**src/rtl/msft_dv_debug_apb_master_seq_pkg.sv**
```systemverilog
// Shared debug-APB definitions: command/response layout, access op codes and sequencer states.
package msft_dv_debug_apb_master_seq_pkg;

   localparam int APB_CMD_WIDTH  = 65;
   localparam int APB_RESP_WIDTH = 36;

   // cmd_i layout for full rd/wr requests
   localparam int CMD_WRITE    = 64;
   localparam int CMD_ADDR_MSB = 63;
   localparam int CMD_ADDR_LSB = 32;

   // resp_o layout
   localparam int RESP_BUSY   = 35;
   localparam int RESP_TMO    = 34;
   localparam int RESP_SLVERR = 33;
   localparam int RESP_PROTO  = 32;

   localparam logic [1:0] REQ_RDWR = 2'b01;
   localparam logic [1:0] REQ_ACC  = 2'b10;
   localparam logic [1:0] REQ_BAD  = 2'b11;

   localparam logic [1:0] OP_STATUS = 2'd0;
   localparam logic [1:0] OP_CLEAR  = 2'd1;
   localparam logic [1:0] OP_INC    = 2'd2;
   localparam logic [1:0] OP_RSVD   = 2'd3;

   localparam logic [31:0] TMO_RDATA = 32'hDEAD_BEEF;

   typedef enum logic [1:0] {
      ST_IDLE   = 2'd0,
      ST_SETUP  = 2'd1,
      ST_ACCESS = 2'd2,
      ST_DONE   = 2'd3
   } state_e;

   function automatic logic [3:0] strb_for(input logic wr);
      return wr ? 4'hF : 4'h0;
   endfunction

endpackage

```
**src/rtl/msft_dv_debug_apb_master_seq_if.sv**
```systemverilog
// APB bus between the debug sequencer (master) and the fabric/slave side.
interface msft_dv_debug_apb_master_seq_if;
   logic [31:0] paddr;
   logic        psel;
   logic        penable;
   logic        pwrite;
   logic [31:0] pwdata;
   logic [3:0]  pstrb;
   logic [2:0]  pprot;
   logic [31:0] prdata;
   logic        pready;
   logic        pslverr;

   modport master (
      output paddr, psel, penable, pwrite, pwdata, pstrb, pprot,
      input  prdata, pready, pslverr
   );

   modport slave (
      input  paddr, psel, penable, pwrite, pwdata, pstrb, pprot,
      output prdata, pready, pslverr
   );
endinterface

```
**src/rtl/msft_dv_debug_apb_master_seq.sv**
```systemverilog
// Debug APB master sequencer: turns one-shot JTAG bridge requests into APB SETUP/ACCESS cycles
// with sticky error status, address auto-increment and a PREADY timeout.
module msft_dv_debug_apb_master_seq
   import msft_dv_debug_apb_master_seq_pkg::*;
#(
   parameter int          TIMEOUT_W = 8,
   parameter logic [31:0] ADDR_INC  = 32'd4,
   parameter logic [2:0]  PPROT     = 3'b010
) (
   input  logic                      clk,
   input  logic                      TRSTn,
   input  logic [1:0]                req_i,
   output logic                      ack_o,
   input  logic [APB_CMD_WIDTH-1:0]  cmd_i,
   output logic [APB_RESP_WIDTH-1:0] resp_o,
   msft_dv_debug_apb_master_seq_if.master apb
);

   // TRSTn is unrelated to clk: assert immediately, release only after two clk flops
   logic r_rst_meta;
   logic r_rst_n;

   always_ff @(posedge clk or negedge TRSTn) begin
      if (!TRSTn) begin
         r_rst_meta <= 1'b0;
         r_rst_n    <= 1'b0;
      end else begin
         r_rst_meta <= 1'b1;
         r_rst_n    <= r_rst_meta;
      end
   end

   state_e               r_state;
   logic                 r_ack;
   logic                 r_psel;
   logic                 r_penable;
   logic                 r_write;
   logic [31:0]          r_addr;
   logic [31:0]          r_wdata;
   logic [31:0]          r_rdata;
   logic                 r_tmo;
   logic                 r_slverr;
   logic                 r_proto;
   logic [TIMEOUT_W-1:0] r_tmo_cnt;

   logic [TIMEOUT_W-1:0] w_cnt_nxt;
   logic                 w_tmo_hit;

   assign w_cnt_nxt = r_tmo_cnt + 1'b1;
   // Abort on the ACCESS cycle where the count would reach all-ones
   assign w_tmo_hit = &w_cnt_nxt;

   always_ff @(posedge clk or negedge r_rst_n) begin
      if (!r_rst_n) begin
         r_state   <= ST_IDLE;
         r_ack     <= 1'b0;
         r_psel    <= 1'b0;
         r_penable <= 1'b0;
         r_write   <= 1'b0;
         r_addr    <= '0;
         r_wdata   <= '0;
         r_rdata   <= '0;
         r_tmo     <= 1'b0;
         r_slverr  <= 1'b0;
         r_proto   <= 1'b0;
         r_tmo_cnt <= '0;
      end else begin
         r_ack <= 1'b0;
         case (r_state)
            ST_IDLE: begin
               r_tmo_cnt <= '0;
               case (req_i)
                  REQ_RDWR: begin
                     r_write <= cmd_i[CMD_WRITE];
                     r_addr  <= cmd_i[CMD_ADDR_MSB:CMD_ADDR_LSB];
                     r_wdata <= cmd_i[31:0];
                     r_psel  <= 1'b1;
                     r_state <= ST_SETUP;
                  end
                  REQ_ACC: begin
                     case (cmd_i[1:0])
                        OP_CLEAR: begin
                           r_tmo    <= 1'b0;
                           r_slverr <= 1'b0;
                           r_proto  <= 1'b0;
                           r_ack    <= 1'b1;
                           r_state  <= ST_DONE;
                        end
                        OP_INC: begin
                           // replays the previous direction/data at the next address
                           r_addr  <= r_addr + ADDR_INC;
                           r_psel  <= 1'b1;
                           r_state <= ST_SETUP;
                        end
                        default: begin
                           r_ack   <= 1'b1;
                           r_state <= ST_DONE;
                        end
                     endcase
                  end
                  REQ_BAD: begin
                     r_proto <= 1'b1;
                     r_ack   <= 1'b1;
                     r_state <= ST_DONE;
                  end
                  default: ;
               endcase
            end
            ST_SETUP: begin
               r_penable <= 1'b1;
               r_state   <= ST_ACCESS;
            end
            ST_ACCESS: begin
               r_tmo_cnt <= w_cnt_nxt;
               if (apb.pready) begin
                  if (!r_write) r_rdata <= apb.prdata;
                  if (apb.pslverr) r_slverr <= 1'b1;
                  r_psel    <= 1'b0;
                  r_penable <= 1'b0;
                  r_ack     <= 1'b1;
                  r_state   <= ST_DONE;
               end else if (w_tmo_hit) begin
                  r_rdata   <= TMO_RDATA;
                  r_tmo     <= 1'b1;
                  r_psel    <= 1'b0;
                  r_penable <= 1'b0;
                  r_ack     <= 1'b1;
                  r_state   <= ST_DONE;
               end
            end
            ST_DONE: r_state <= ST_IDLE;
            default: r_state <= ST_IDLE;
         endcase
      end
   end

   assign ack_o       = r_ack;
   assign apb.paddr   = r_addr;
   assign apb.psel    = r_psel;
   assign apb.penable = r_penable;
   assign apb.pwrite  = r_write;
   assign apb.pwdata  = r_wdata;
   assign apb.pstrb   = strb_for(r_write);
   assign apb.pprot   = PPROT;

   always_comb begin
      resp_o              = '0;
      resp_o[RESP_BUSY]   = (r_state != ST_IDLE);
      resp_o[RESP_TMO]    = r_tmo;
      resp_o[RESP_SLVERR] = r_slverr;
      resp_o[RESP_PROTO]  = r_proto;
      resp_o[31:0]        = r_rdata;
   end

endmodule

```
**src/flat_wrapper.sv**
```systemverilog
// flat-port wrapper written by rule: the top's interface ports become plain ports
module msft_dv_debug_apb_master_seq_flat import msft_dv_debug_apb_master_seq_pkg::*;
#(
   parameter int          TIMEOUT_W = 8,
   parameter logic [31:0] ADDR_INC  = 32'd4,
   parameter logic [2:0]  PPROT     = 3'b010
)
  (clk, TRSTn, req_i, ack_o, cmd_i, resp_o, apb_paddr, apb_psel, apb_penable, apb_pwrite, apb_pwdata, apb_pstrb, apb_pprot, apb_prdata, apb_pready, apb_pslverr);
  msft_dv_debug_apb_master_seq_if apb_i ();
  input  logic clk;
  input  logic TRSTn;
  input  logic [1:0] req_i;
  output logic ack_o;
  input  logic [APB_CMD_WIDTH-1:0] cmd_i;
  output logic [APB_RESP_WIDTH-1:0] resp_o;
  output wire logic [$bits(apb_i.paddr)-1:0] apb_paddr;
  output wire logic [$bits(apb_i.psel)-1:0] apb_psel;
  output wire logic [$bits(apb_i.penable)-1:0] apb_penable;
  output wire logic [$bits(apb_i.pwrite)-1:0] apb_pwrite;
  output wire logic [$bits(apb_i.pwdata)-1:0] apb_pwdata;
  output wire logic [$bits(apb_i.pstrb)-1:0] apb_pstrb;
  output wire logic [$bits(apb_i.pprot)-1:0] apb_pprot;
  input wire logic [$bits(apb_i.prdata)-1:0] apb_prdata;
  input wire logic [$bits(apb_i.pready)-1:0] apb_pready;
  input wire logic [$bits(apb_i.pslverr)-1:0] apb_pslverr;
  assign apb_paddr = apb_i.paddr;
  assign apb_psel = apb_i.psel;
  assign apb_penable = apb_i.penable;
  assign apb_pwrite = apb_i.pwrite;
  assign apb_pwdata = apb_i.pwdata;
  assign apb_pstrb = apb_i.pstrb;
  assign apb_pprot = apb_i.pprot;
  assign apb_i.prdata = apb_prdata;
  assign apb_i.pready = apb_pready;
  assign apb_i.pslverr = apb_pslverr;
  msft_dv_debug_apb_master_seq #(.TIMEOUT_W(TIMEOUT_W), .ADDR_INC(ADDR_INC), .PPROT(PPROT)) u_core (.clk(clk), .TRSTn(TRSTn), .req_i(req_i), .ack_o(ack_o), .cmd_i(cmd_i), .resp_o(resp_o), .apb(apb_i));
endmodule
```
**config.mk**
```make
export PLATFORM = ihp-sg13g2
export DESIGN_NAME = msft_dv_debug_apb_master_seq_flat
export DESIGN_NICKNAME = d
export VERILOG_FILES = /design/src/rtl/msft_dv_debug_apb_master_seq_pkg.sv /design/src/rtl/msft_dv_debug_apb_master_seq_if.sv /design/src/rtl/msft_dv_debug_apb_master_seq.sv /design/src/flat_wrapper.sv
export SDC_FILE = /design/constraint.sdc
export NUM_CORES = 1
export LEC_CHECK = 0
export BUFFER_PORTS_ARGS = -buffer_cell sg13g2_buf_2
export CAP_MARGIN = 20
export CORE_ASPECT_RATIO = 0.7
export CORE_MARGIN = 22
export CORE_UTILIZATION = 40
export CTS_BUF_LIST = sg13g2_buf_8
export CTS_CLUSTER_DIAMETER = 80
export DETAILED_ROUTE_END_ITERATION = 10
export GPL_TIMING_DRIVEN = 0
export PLACE_DENSITY_LB_ADDON = 0.08
export SLEW_MARGIN = 20
export SYNTH_ARGS = -nofsm -noshare
export SYNTH_HDL_FRONTEND = slang
export SYNTH_SLANG_ARGS = --single-unit
```
**constraint.sdc**
```tcl
create_clock -name clk -period 5.2 [get_ports clk]
set_input_delay 1.56 -clock clk [delete_from_list [all_inputs] [get_ports clk]]
set_output_delay 1.56 -clock clk [all_outputs]
set_load 0.02 [all_outputs]
```
; Word level (Yosys, flattened, before mapping)
; Index checks and enable logic that the tools add are counted.
[op_classes]
shift = 0
n_reduce_logical = 17
n_bitwise = 0
n_addsub = 2
multipliers = 0
mux = 32
eq_ne = 21
div_mod_pow = 0
n_lt_le_gt_ge = 0
[ops]
columns = cell, count
row1 = 2-to-1 mux 32 bit, 4
row2 = case mux 32 bit (2 select lines), 1
row3 = "adder 32 x 3 -> 32 bit, second input constant", 1
row4 = case mux 1 bit (2 select lines), 8
row5 = case mux 8 bit (2 select lines), 1
row6 = "inequality test 2 bit, second input constant", 7
row7 = 2-to-1 mux 1 bit, 12
row8 = nonzero test 2 bit, 6
row9 = "== test 2 bit, second input constant", 5
row10 = AND reduction 5 bit, 2
row11 = AND reduction 3 bit, 3
row12 = "adder 8 x 1 -> 8 bit, second input constant", 1
row13 = case mux 2 bit (4 select lines), 1
row14 = AND reduction 8 bit, 1
row15 = "== test 2 x 1 -> 1 bit, second input constant", 3
row16 = 2-to-1 mux 2 bit, 3
row17 = "inequality test 3 bit, second input constant", 2
row18 = case mux 2 bit (3 select lines), 1
row19 = AND reduction 2 bit, 3
row20 = 2-to-1 mux 4 bit, 1
row21 = "inequality test 2 x 1 -> 1 bit, second input constant", 2
row22 = "inequality test 4 bit, second input constant", 1
row23 = AND reduction 4 bit, 1
row24 = "inequality test 3 x 2 -> 1 bit, second input constant", 1
row25 = zero test 2 bit, 1
[totals]
mem_count = 0
elab_cells = 86
in_bits = 103
output_inout_bits = 111
ram_bits = 0
mem_bits_ro = 0
regBits = 115
latch_bits = 0

; Depth between registers and ports, before layout
; Gate-level depths: netlist of the first run.
[logic_depth]
word_depth = 5
depth_mapped = 9
mapped_depth_nobuf = 5

; Worst setup path before layout of the first run
; OpenSTA, ideal clock, no wires.
[synth_path]
kind = input -> register
from = input req_i[1]
to = register u_core.r_addr[15], in the netlist u_core.apb.paddr[15]
path_stages = 7
setup_time_ns = 0.122
t_arrival_ns = 2.385
slack_ns = 2.694
path_cell_list = buf_4 -> nand2b_1 -> buf_2 -> or3_2 -> nor4_1 -> nand3b_1 -> nand3_1
[synth_between]
elab_chain_cells = 3
[synth_rtl]
columns = element, line
row1 = "start, declared", flat_wrapper.sv:12  ; input logic [1:0] req_i;
row2 = == test 2 bit or == test 2 x 1 -> 1 bit (tied branches), msft_dv_debug_apb_master_seq.sv:72  ; case (req_i)
row3 = inequality test 2 x 1 -> 1 bit (no line) or nonzero test 2 bit (tied branches), -
row4 = AND reduction 3 bit (no line), -
row5 = "end signal, assigned", msft_dv_debug_apb_master_seq.sv:75  ; r_addr <= cmd_i[CMD_ADDR_MSB:CMD_ADDR_LSB];
row6 = "end signal, assigned", msft_dv_debug_apb_master_seq.sv:91  ; r_addr <= r_addr + ADDR_INC;
row7 = "end, declared", msft_dv_debug_apb_master_seq.sv:38  ; logic [31:0] r_addr;
; Several ways; a longest one is shown, not always the timed one.
; A chain may end at the register's enable or synchronous reset.

; Final worst setup path of the first run
[layout_path]
from = input req_i[1]
to = register u_core.r_addr[20], in the netlist u_core.apb.paddr[20]
; The elaborated chain is that of the path after synthesis.

==> flow_metrics.env, run 1 <==
export IMPL_wire_per_inst_microns=33.0
export IMPL_crit_arrival_ns=2.99
export IMPL_slowest_stage="buf_1"
export IMPL_tritoncts="done"
export IMPL_cpLargestDelayFamily="buffers and inverters"
export IMPL_syn_avg_cell_area_sq_um=17.7
export IMPL_maxSlewHeadroom=0.819
export IMPL_row_count=34
export IMPL_path_class="input port to flip-flop"
export IMPL_path_buf_inv=6
export IMPL_hp_class="flip-flop to flip-flop"
export IMPL_clockBufferDepth=3
export IMPL_period_share=0.544
export IMPL_setup_viol=0
export IMPL_yosysSeqAreaShare=0.563
export IMPL_critPathMaxStageDelay_ns=0.21
export IMPL_initialDrtViolationCount=234
export IMPL_hold_viol=0
export IMPL_yosysTopAreaCell="dfrbpq_1"
export IMPL_clock_latency_ns=0.30
export IMPL_design_die_area_sq_um=41100
export IMPL_place_ws_ns=2.06
export IMPL_fin_skew_ns=0.0111
export IMPL_hold_ws_ns=0.193
export IMPL_io_pins=214
export IMPL_status="complete, but fails checks"
export IMPL_power_density_nw_per_um2=302
export IMPL_grt_pass1_wl_mm=43.0
export IMPL_critical_path_cell_chain="buf_4 > nor2b_1 > buf_1 > a21oi_1 > nor2_2 > buf_2 > buf_1 > buf_2 > buf_1 > a21oi_1"
export IMPL_worst_slew_pin_slew_ns=0.454
export IMPL_grt_use_total=0.0934
export IMPL_postRouteWirelength_mm=29.3
export IMPL_firstDrtPassIters=4
export IMPL_cts_setup_buffers=0
export IMPL_port_buffers=209
export IMPL_drc=0
export IMPL_syn_cell_area_sq_um=10000
export IMPL_synth_main_ff_cell="dfrbpq_1"
export IMPL_yosys_warnings=1
export IMPL_viasPerCell=6.01
export IMPL_layout_min_cycle_time_ns=2.83
export IMPL_grt_overflow=0
export IMPL_globalplace_congestion=0.599
export IMPL_cts_resized_gates=0
export IMPL_violations="fanout limit"
export IMPL_cp_start_kind="input port"
export IMPL_setup_ws_ns=2.37
export IMPL_end_kind="flip-flop"
export IMPL_wl_metal4_microns=449
export IMPL_core_area_sq_um=24200
export IMPL_synth_seq_cells=115
export IMPL_numCtsBuffers=49
export IMPL_slew_violations=0
export IMPL_peakVddDrop_mv=5.60
export IMPL_vias=5333
export IMPL_ys_types=35
export IMPL_tns_ns=0
export IMPL_areaGrowthSynthToFinish_pct=34.9
export IMPL_clkTransAtPathRegs_ns=0.02
export IMPL_drv_cap=0
export IMPL_diodes=0
export IMPL_synth_area_leaders="dfrbpq_1, mux2_1, a22oi_1"
export IMPL_postCtsHoldBufs=0
export IMPL_die_w_microns=233
export IMPL_synth_top_area_frac=0.563
export IMPL_yosys_top_cells_count="dfrbpq_1, inv_1, a22oi_1"
export IMPL_die_h_microns=176
export IMPL_drv_fanout=1
export IMPL_htreeDepth=5
export IMPL_wl_metal3_mm=14.1
export IMPL_p_leak_nw=763
export IMPL_critPathMaxFanout=8
export IMPL_finalPower_mw=4.07
export IMPL_max_freq_mhz=353
export IMPL_synth_most_common_cell="dfrbpq_1"
export IMPL_hpwl_mm=23.4
export IMPL_rsz0062_at_grt="no"
export IMPL_antenna_left=0
export IMPL_tap_cells=0
export IMPL_grt_pass1_vias=5622
export IMPL_antenna_found_initial=0
export IMPL_final_layout_size_suffix_gt1_frac=0.326
export IMPL_nNetsFinal=979
export IMPL_synthCells=565
export IMPL_start_util=0.413
export IMPL_required_ns=5.36
export IMPL_final_core_util=0.557
export IMPL_path_common_cell="buf_1"
export IMPL_metal2_length_mm=14.7
export IMPL_grt_max_degree=17
export IMPL_clock_sinks=115
export IMPL_clockRootBuffer="buf_8"
## routing by layer
metal,global-route usage,part of all wire
Metal3,0.164,0.48
Metal5,0,0.00017
Metal2,0.215,0.50
Metal4,0,0.015
## layout by cell type, fill, tap and decap left out, drive strengths merged, types with 8 or more instances in the layout
cell,count
nand3,25
nand4,13
nor3,17
a221oi,8
buf,356
inv,91
o21ai,40
nand2b,15
mux2,37
nand2,18
a21oi,20
nor4,14
nor2,28
dfrbpq,115
a22oi,46
## cell families after synthesis
| logic type | count (synthesis) | share of synthesized area |
|---|---|---|
| buffers and inverters | 127 | 0.0874 |
| AO/OA/AOI/OAI | 120 | 0.123 |
| AND/OR/NAND/NOR | 161 | 0.153 |
| XOR/XNOR | 3 | 0.00435 |
| other | 2 | 0.00145 |
| flip-flops | 115 | 0.563 |
| multiplexers | 37 | 0.0671 |
## flip-flops by register name (all words and copies together) (netlist names), 2 cells and up
signal	flops
u_core.r_tmo_cnt	8
u_core.apb.pwdata	32
u_core.r_rdata	32
u_core.apb.paddr	32
u_core.r_state	2
## worst paths after layout
kind / from / end / slack [ns] / depth (start not counted)
worst max-delay path: req_i[1] / u_core.apb.paddr[20] / 2.37 / 10
worst min-delay path: u_core.r_rst_meta / u_core.r_rst_n / 0.19 / 0
worst max register to register: u_core.r_state[0] / u_core.apb.paddr[20] / 3.32 / 11
worst min register to register: u_core.r_rst_meta / u_core.r_rst_n / 0.19 / 0
max in group asynchronous: TRSTn / u_core.r_rst_meta / 3.74 / 1
min in group asynchronous: u_core.r_rst_n / u_core.apb.paddr[6] / 0.50 / 1
## through the flow
stage / instances / area [sq um]
after global placement: 776 / 11900
after global routing: 887 / 13500
after floorplan: 567 / 10000
after CTS: 887 / 13500
after detailed placement: 825 / 12300
final: 887 / 13500
## power by group
part	internal, mW	total (mW)	switching (mW)
Clock	0.695	1.02	0.328
Combinational	0.475	1.14	0.667
Sequential	1.73	1.91	0.178
Total	2.90	4.07	1.17
## cell type report
cell class | instances | area, sq um
clock inverter | 13 | 70.8
multi-input combinational | 321 | 3490
sequential | 115 | 5630
timing repair buffer | 258 | 2250
inverter | 78 | 425
clock buffer | 49 | 1160
tie | 4 | 29.0
buffer | 49 | 450
fill | 1339 | 10700
No activity file was read; power rests on OpenSTA's default activity.
==> run 2, diff against run 1 <==
--- a/config.mk
+++ b/config.mk
@@ -5,6 +5,7 @@
 export SDC_FILE = /design/constraint.sdc
 export NUM_CORES = 1
 export LEC_CHECK = 0
+export ABC_AREA = 1
 export BUFFER_PORTS_ARGS = -buffer_cell sg13g2_buf_2
 export CAP_MARGIN = 20
 export CORE_ASPECT_RATIO = 0.7
==> constraint.sdc (replaced) <==
create_clock -name clk -period 2.7 [get_ports clk]
set_input_delay 0.81 -clock clk [delete_from_list [all_inputs] [get_ports clk]]
set_output_delay 0.81 -clock clk [all_outputs]
set_load 0.02 [all_outputs]
==> run 2 against run 1 <==
- the flow still finishes with violations (fanout limit)
- largest power group unchanged
- critical endpoint is now u_core.apb.paddr[28]
- final area shrank 2.3%
- setup slack worse by 2.1 ns
- non-clock buffer count decreased by 8
- highest routed layer is now Metal4
- power up 90%
- clock-buffer cell count is the same
- sequential power is 91% higher
- register-to-register slack lost 3.0 ns
- die area down 2.9%
- largest cell class unchanged
==> flow_metrics.env, run 2 <==
export IMPL_status="complete, but fails checks"
export IMPL_violations="fanout limit"
export IMPL_wire_per_inst_microns=30.0
export IMPL_critPathMaxFanout=7
export IMPL_numCtsBuffers=49
export IMPL_viasPerCell=5.56
export IMPL_htreeDepth=5
export IMPL_tns_ns=0
export IMPL_yosys_top_cells_count="dfrbpq_1, o21ai_1, inv_1"
export IMPL_design_die_area_sq_um=39900
export IMPL_vias=4907
export IMPL_row_count=34
export IMPL_grt_pass1_wl_mm=39.0
export IMPL_power_frac_comb=0.275
export IMPL_grt_pass1_vias=5300
export IMPL_die_w_microns=230
export IMPL_maxSlewHeadroom=0.881
export IMPL_synth_main_ff_cell="dfrbpq_1"
export IMPL_core_area_sq_um=23800
export IMPL_globalplace_congestion=0.543
export IMPL_path_class="flip-flop to flip-flop"
export IMPL_fin_skew_ns=0.00540
export IMPL_finalPower_mw=7.73
export IMPL_synthCells=555
export IMPL_clkTransAtPathRegs_ns=0.02
export IMPL_nFillCells=1359
export IMPL_end_kind="flip-flop"
export IMPL_grt_use_total=0.0872
export IMPL_final_cell_mix="buf_2, dfrbpq_1, o21ai_1"
export IMPL_hpwl_mm=21.5
export IMPL_initialDrtViolationCount=192
export IMPL_tritoncts="done"
export IMPL_p_switching_mw=2.17
export IMPL_drv_cap=0
export IMPL_dp_cells=814
export IMPL_whs_endpoint="u_core.r_rst_n"
export IMPL_grt_max_degree=17
export IMPL_layout_min_cycle_time_ns=2.41
export IMPL_yosysTopAreaCell="dfrbpq_1"
export IMPL_fin_cells=882
export IMPL_firstDrtPassIters=4
export IMPL_synth_area_leaders="dfrbpq_1, o21ai_1, mux2_1"
export IMPL_setup_viol=0
export IMPL_antenna_left=0
export IMPL_synth_top_area_frac=0.585
export IMPL_p_int_mw=5.57
export IMPL_synth_seq_cells=115
export IMPL_hold_depth=0
export IMPL_min_from="u_core.r_rst_meta"
export IMPL_p_leak_nw=745
export IMPL_clockRootBuffer="buf_8"
export IMPL_placed_area_sq_um=11900
export IMPL_ys_types=27
export IMPL_clock_latency_ns=0.30
export IMPL_synth_most_common_cell="dfrbpq_1"
export IMPL_reg2reg_depth=15
export IMPL_power_density_nw_per_um2=586
export IMPL_multi_input_area_sq_um=3220
export IMPL_hp_class="flip-flop to flip-flop"
export IMPL_rsz0062_at_grt="no"
export IMPL_worst_slew_pin_slew_ns=0.299
export IMPL_crit_arrival_ns=2.58
export IMPL_period_share=0.893
export IMPL_cp_start_kind="flip-flop"
export IMPL_io_pins=214
export IMPL_max_freq_mhz=415
export IMPL_drc=0
export IMPL_peakVddDrop_mv=8.08
export IMPL_final_core_util=0.554
export IMPL_p_sw_frac=0.280
export IMPL_rr_endpoint="u_core.apb.paddr[28]"
export IMPL_clockBufferDepth=3
export IMPL_start_util=0.405
export IMPL_antenna_found_initial=0
export IMPL_syn_cell_area_sq_um=9640
export IMPL_clkPwrFrac=0.253
export IMPL_die_h_microns=174
export IMPL_port_buffers=210
export IMPL_drv_fanout=1
export IMPL_syn_avg_cell_area_sq_um=17.4
export IMPL_clock_sinks=115
export IMPL_power_frac_seq=0.472
export IMPL_finalInstanceArea_sq_um=13200
export IMPL_final_common_cell="buf_2"
export IMPL_diodes=0
export IMPL_slew_violations=0
export IMPL_regToRegStartpoint="u_core.apb.paddr[3]"
export IMPL_seq_area_sq_um=5630
export IMPL_hold_viol=0
export IMPL_areaGrowthSynthToFinish_pct=36.9
export IMPL_yosysSeqAreaShare=0.585
export IMPL_required_ns=2.87
export IMPL_grt_overflow=0
export IMPL_yosys_warnings=1
export IMPL_rrSetupSlack_ns=0.29
export IMPL_nNetsFinal=974
export IMPL_postRouteWirelength_mm=26.5
export IMPL_final_layout_size_suffix_gt1_frac=0.308
export IMPL_tap_cells=0
run 2: per-stage QoR:
stage	setup slack [ns]	hold slack [ns]
5_1_grt	0.144	0.204
3_5_place_dp	-0.0761	0.187
2_1_floorplan	0.413	0.184
3_3_place_gp	-0.417	0.186
4_1_cts	0.0937	0.198
6_report	0.290	0.193
run 2: worst max path at each step:
stage | slack (ns) | to | cells past startpoint | from
floorplan | 0.41 | u_core.ack_o | 0 | u_core.r_rst_n
global placement | -0.42 | u_core.apb.pwdata[19] | 0 | u_core.r_rst_n
detailed placement | -0.08 | u_core.apb.paddr[29] | 12 | u_core.apb.paddr[3]
CTS | 0.09 | u_core.apb.paddr[28] | 13 | u_core.apb.paddr[3]
global route | 0.14 | u_core.apb.paddr[31] | 16 | u_core.apb.paddr[3]
finish | 0.29 | u_core.apb.paddr[28] | 15 | u_core.apb.paddr[3]
run 2: worst max-delay path, cell delays in order (launching register included):
cell and delay, ns:
dfrbpq_1 0.21, nand3_1 0.21, nor3_2 0.15, nand4_1 0.30, nor3_2 0.22, nand4_1 0.15
buf_2 0.12, nor3_2 0.12, nand4_1 0.14, buf_4 0.11, nor3_2 0.14, buf_8 0.12
nand2_2 0.06, xnor2_1 0.11, nor2_1 0.07, o21ai_1 0.06
run 2: logic make-up (layout without fill, tap and decap cells):
group | after synthesis | count (layout) | synth area share
other cells | 2 | 4 | 0.00151
flops | 115 | 115 | 0.585
xor+xnor | 10 | 10 | 0.0151
compound gates | 157 | 157 | 0.152
mux | 34 | 34 | 0.0640
buf+inv | 121 | 446 | 0.0796
simple gates | 116 | 116 | 0.103
run 2: final cells by class:
| class | count | area share |
|---|---|---|
| flip-flops and latches | 115 | 0.427 |
| multi-input cells | 317 | 0.244 |
| repair buffers | 263 | 0.175 |
| clock buffers | 49 | 0.0876 |
| inverters | 85 | 0.0352 |
| plain buffers | 36 | 0.0230 |
| clock inverters | 13 | 0.00536 |
| tie cells | 4 | 0.00220 |
run 2: metal layers:
layer / global-route usage / routed length (microns)
Metal2: 0.205 / 13600
Metal3: 0.149 / 12500
Metal4: 0.000329 / 425
Metal5: 0 / 0
run 2: repair_timing:
item	4_1_cts	5_1_grt
hold buffers	0	0
setup buffers	1	5
endpoints found under the setup margin	5	8
gates resized for setup	0	0
pin swaps	1	2
run 2: power by group through the flow:
stage               Sequential, mW  Clock [mW]  Combinational, mW
detailed placement            3.67           0               2.14
floorplan                     4.03           0              0.791
finish                        3.65        1.95               2.13
global placement              3.69           0               2.06
CTS                           3.65        1.97               2.15
global route                  3.71        2.06               2.32
==> run 3, diff against run 2 <==
--- a/config.mk
+++ b/config.mk
@@ -11,11 +11,12 @@
 export CORE_ASPECT_RATIO = 0.7
 export CORE_MARGIN = 22
 export CORE_UTILIZATION = 40
-export CTS_BUF_LIST = sg13g2_buf_8
+export CTS_BUF_LIST = sg13g2_buf_4
 export CTS_CLUSTER_DIAMETER = 80
 export DETAILED_ROUTE_END_ITERATION = 10
 export GPL_TIMING_DRIVEN = 0
-export PLACE_DENSITY_LB_ADDON = 0.08
+export PLACE_DENSITY = 0.71
+export SETUP_SLACK_MARGIN = 0.05
 export SLEW_MARGIN = 20
 export SYNTH_ARGS = -nofsm -noshare
 export SYNTH_HDL_FRONTEND = slang
==> run 3 against run 2 <==
- the run still ends with fanout limit unresolved
- global-route usage shrank 0.33 points
- sequential power is essentially flat
- setup slack gained 0.080 ns
- sequential share of layout area grew 1.6 points
- clock-buffer cell count is the same
- combinational power is essentially flat
- sequential cell count is the same
- hold slack gained 0.00088 ns
==> flow_metrics.env, run 3 (synthesis gave the netlist of run 2 again) <==
export IMPL_clock_latency_ns=0.38
export IMPL_io_pins=214
export IMPL_p_switching_mw=2.01
export IMPL_cpLargestDelayFamily="simple AND/OR/NAND/NOR gates"
export IMPL_end_kind="flip-flop"
export IMPL_core_area_sq_um=23800
export IMPL_port_buffers=210
export IMPL_hold_viol=0
export IMPL_areaGrowthSynthToFinish_pct=32.1
export IMPL_grt_pass1_vias=5251
export IMPL_antenna_found_initial=0
export IMPL_whs_endpoint="u_core.r_rst_n"
export IMPL_critPathMaxStageDelay_ns=0.27
export IMPL_antenna_left=0
export IMPL_cts_resized_gates=0
export IMPL_path_buf_inv=4
export IMPL_cp_start_kind="flip-flop"
export IMPL_slowest_stage="nand4_1"
export IMPL_required_ns=2.96
export IMPL_drc=0
export IMPL_tap_cells=0
export IMPL_critPathMaxFanout=8
export IMPL_p_int_mw=4.89
export IMPL_slew_violations=0
export IMPL_clockRootBuffer="buf_4"
export IMPL_crit_arrival_ns=2.59
export IMPL_layout_min_cycle_time_ns=2.33
export IMPL_clockBufferDepth=3
export IMPL_htreeDepth=5
export IMPL_final_core_util=0.535
export IMPL_wire_per_inst_microns=28.9
export IMPL_p_leak_nw=765
export IMPL_path_common_cell="nor3_2"
export IMPL_power_density_nw_per_um2=543
export IMPL_diodes=0
export IMPL_critical_path_cell_chain="nand3_1 > nor3_2 > nand4_1 > nor3_2 > nand4_1 > buf_2 > nor3_2 > nand4_1 > buf_4 > nor3_2 > buf_8 > inv_1 > o21ai_1 > nand3_1 > a21oi_1"
export IMPL_grt_pass1_wl_mm=37.5
export IMPL_hp_class="flip-flop to flip-flop"
export IMPL_firstDrtPassIters=4
export IMPL_power_frac_seq=0.527
export IMPL_fin_skew_ns=0.0146
export IMPL_grt_max_degree=17
export IMPL_p_sw_frac=0.291
export IMPL_vias=4907
export IMPL_wl_metal4_microns=574
export IMPL_max_freq_mhz=429
export IMPL_row_count=34
export IMPL_peakVddDrop_mv=4.43
export IMPL_wl_metal3_mm=11.7
export IMPL_min_from="u_core.r_rst_meta"
export IMPL_die_h_microns=174
export IMPL_drv_cap=0
export IMPL_maxSlewHeadroom=0.889
export IMPL_clock_sinks=115
export IMPL_hpwl_mm=20.2
export IMPL_final_cell_mix="buf_2, dfrbpq_1, o21ai_1"
export IMPL_clkTransAtPathRegs_ns=0.04
export IMPL_power_frac_comb=0.305
export IMPL_reg2reg_depth=15
export IMPL_postRouteWirelength_mm=25.4
export IMPL_regToRegStartpoint="u_core.apb.paddr[3]"
export IMPL_globalplace_congestion=0.565
export IMPL_start_util=0.405
export IMPL_initialDrtViolationCount=143
export IMPL_rsz0062_at_grt="no"
export IMPL_nNetsFinal=971
export IMPL_status="complete, but fails checks"
export IMPL_dp_cells=812
export IMPL_numCtsBuffers=49
export IMPL_drv_fanout=1
export IMPL_hold_depth=0
export IMPL_die_w_microns=230
export IMPL_grt_use_total=0.0839
export IMPL_tritoncts="done"
export IMPL_grt_overflow=0
export IMPL_metal2_length_mm=13.1
export IMPL_clkPwrFrac=0.168
export IMPL_rr_endpoint="u_core.apb.paddr[29]"
export IMPL_setup_viol=0
export IMPL_fin_cells=879
export IMPL_viasPerCell=5.58
export IMPL_worst_slew_pin_slew_ns=0.277
export IMPL_design_die_area_sq_um=39900
export IMPL_violations="fanout limit"
export IMPL_final_common_cell="buf_2"
export IMPL_rrSetupSlack_ns=0.37
export IMPL_period_share=0.863
export IMPL_final_layout_size_suffix_gt1_frac=0.309
export IMPL_path_class="flip-flop to flip-flop"
-- run 3: layout make-up --
| class | instances | area, sq um |
|---|---|---|
| Fill cell | 1366 | 11100 |
| Sequential cell | 115 | 5630 |
| Multi-Input combinational cell | 317 | 3220 |
| Timing Repair Buffer | 260 | 2290 |
| Clock buffer | 49 | 711 |
| Inverter | 85 | 464 |
| Buffer | 36 | 303 |
| Clock inverter | 13 | 70.8 |
| Tie cell | 4 | 29.0 |
-- run 3: worst max-delay path by stage --
stage                             start                   end  slack [ns]  depth (start not counted)
CTS                 u_core.apb.paddr[3]  u_core.apb.paddr[29]        0.18                         13
global route        u_core.apb.paddr[3]  u_core.apb.paddr[29]        0.16                         15
floorplan                u_core.r_rst_n          u_core.ack_o        0.41                          0
global placement         u_core.r_rst_n     u_core.r_rdata[0]       -0.43                          0
detailed placement  u_core.apb.paddr[3]  u_core.apb.paddr[29]        0.02                         12
finish              u_core.apb.paddr[3]  u_core.apb.paddr[29]        0.37                         15
-- run 3: metal layers --
| layer | track usage | up-vias | part of all wire |
|---|---|---|---|
| Metal1 | - | 2559 | - |
| Metal2 | 0.197 | 2269 | 0.52 |
| Metal3 | 0.142 | 79 | 0.46 |
| Metal4 | 0.00197 | 0 | 0.023 |
| Metal5 | 0 | - | 0 |
-- run 3: metrics by stage --
step / setup TNS (ns) / hold slack (ns) / instance area, sq um / worst slack (ns) / power (mW)
final: 0 / 0.194 / 12700 / 0.370 / 6.91
after global routing: 0 / 0.197 / 12700 / 0.159 / 7.27
after CTS: 0 / 0.194 / 12700 / 0.177 / 6.95
after detailed placement: 0 / 0.185 / 11900 / 0.0247 / 5.79
after global placement: -43.25 / 0.185 / 11600 / -0.426 / 5.73
after floorplan: 0 / 0.184 / 9650 / 0.413 / 4.82
-- run 3: power by group through the flow --
stage          Clock (mW)  Combinational (mW)  Sequential [mW]
3_5_place_dp            0                2.14             3.65
3_3_place_gp            0                2.04             3.69
4_1_cts              1.17                2.14             3.64
5_1_grt              1.27                2.30             3.70
6_report             1.16                2.11             3.64
2_1_floorplan           0               0.791             4.03
-- run 3: worst reg2reg max path, delay by kind of cell, from the launching register on --
family | cells | stage delay, ns
AND/OR/NAND/NOR | 9 | 1.42
buffers and inverters | 4 | 0.40
flip-flops | 1 | 0.22
AO/OA/AOI/OAI | 2 | 0.17
-- run 3: timing repair --
item / in CTS / in global routing
pin swaps: 1 / 2
setup buffers: 1 / 4
hold buffers: 0 / 0
endpoints found under the setup margin: 3 / 8
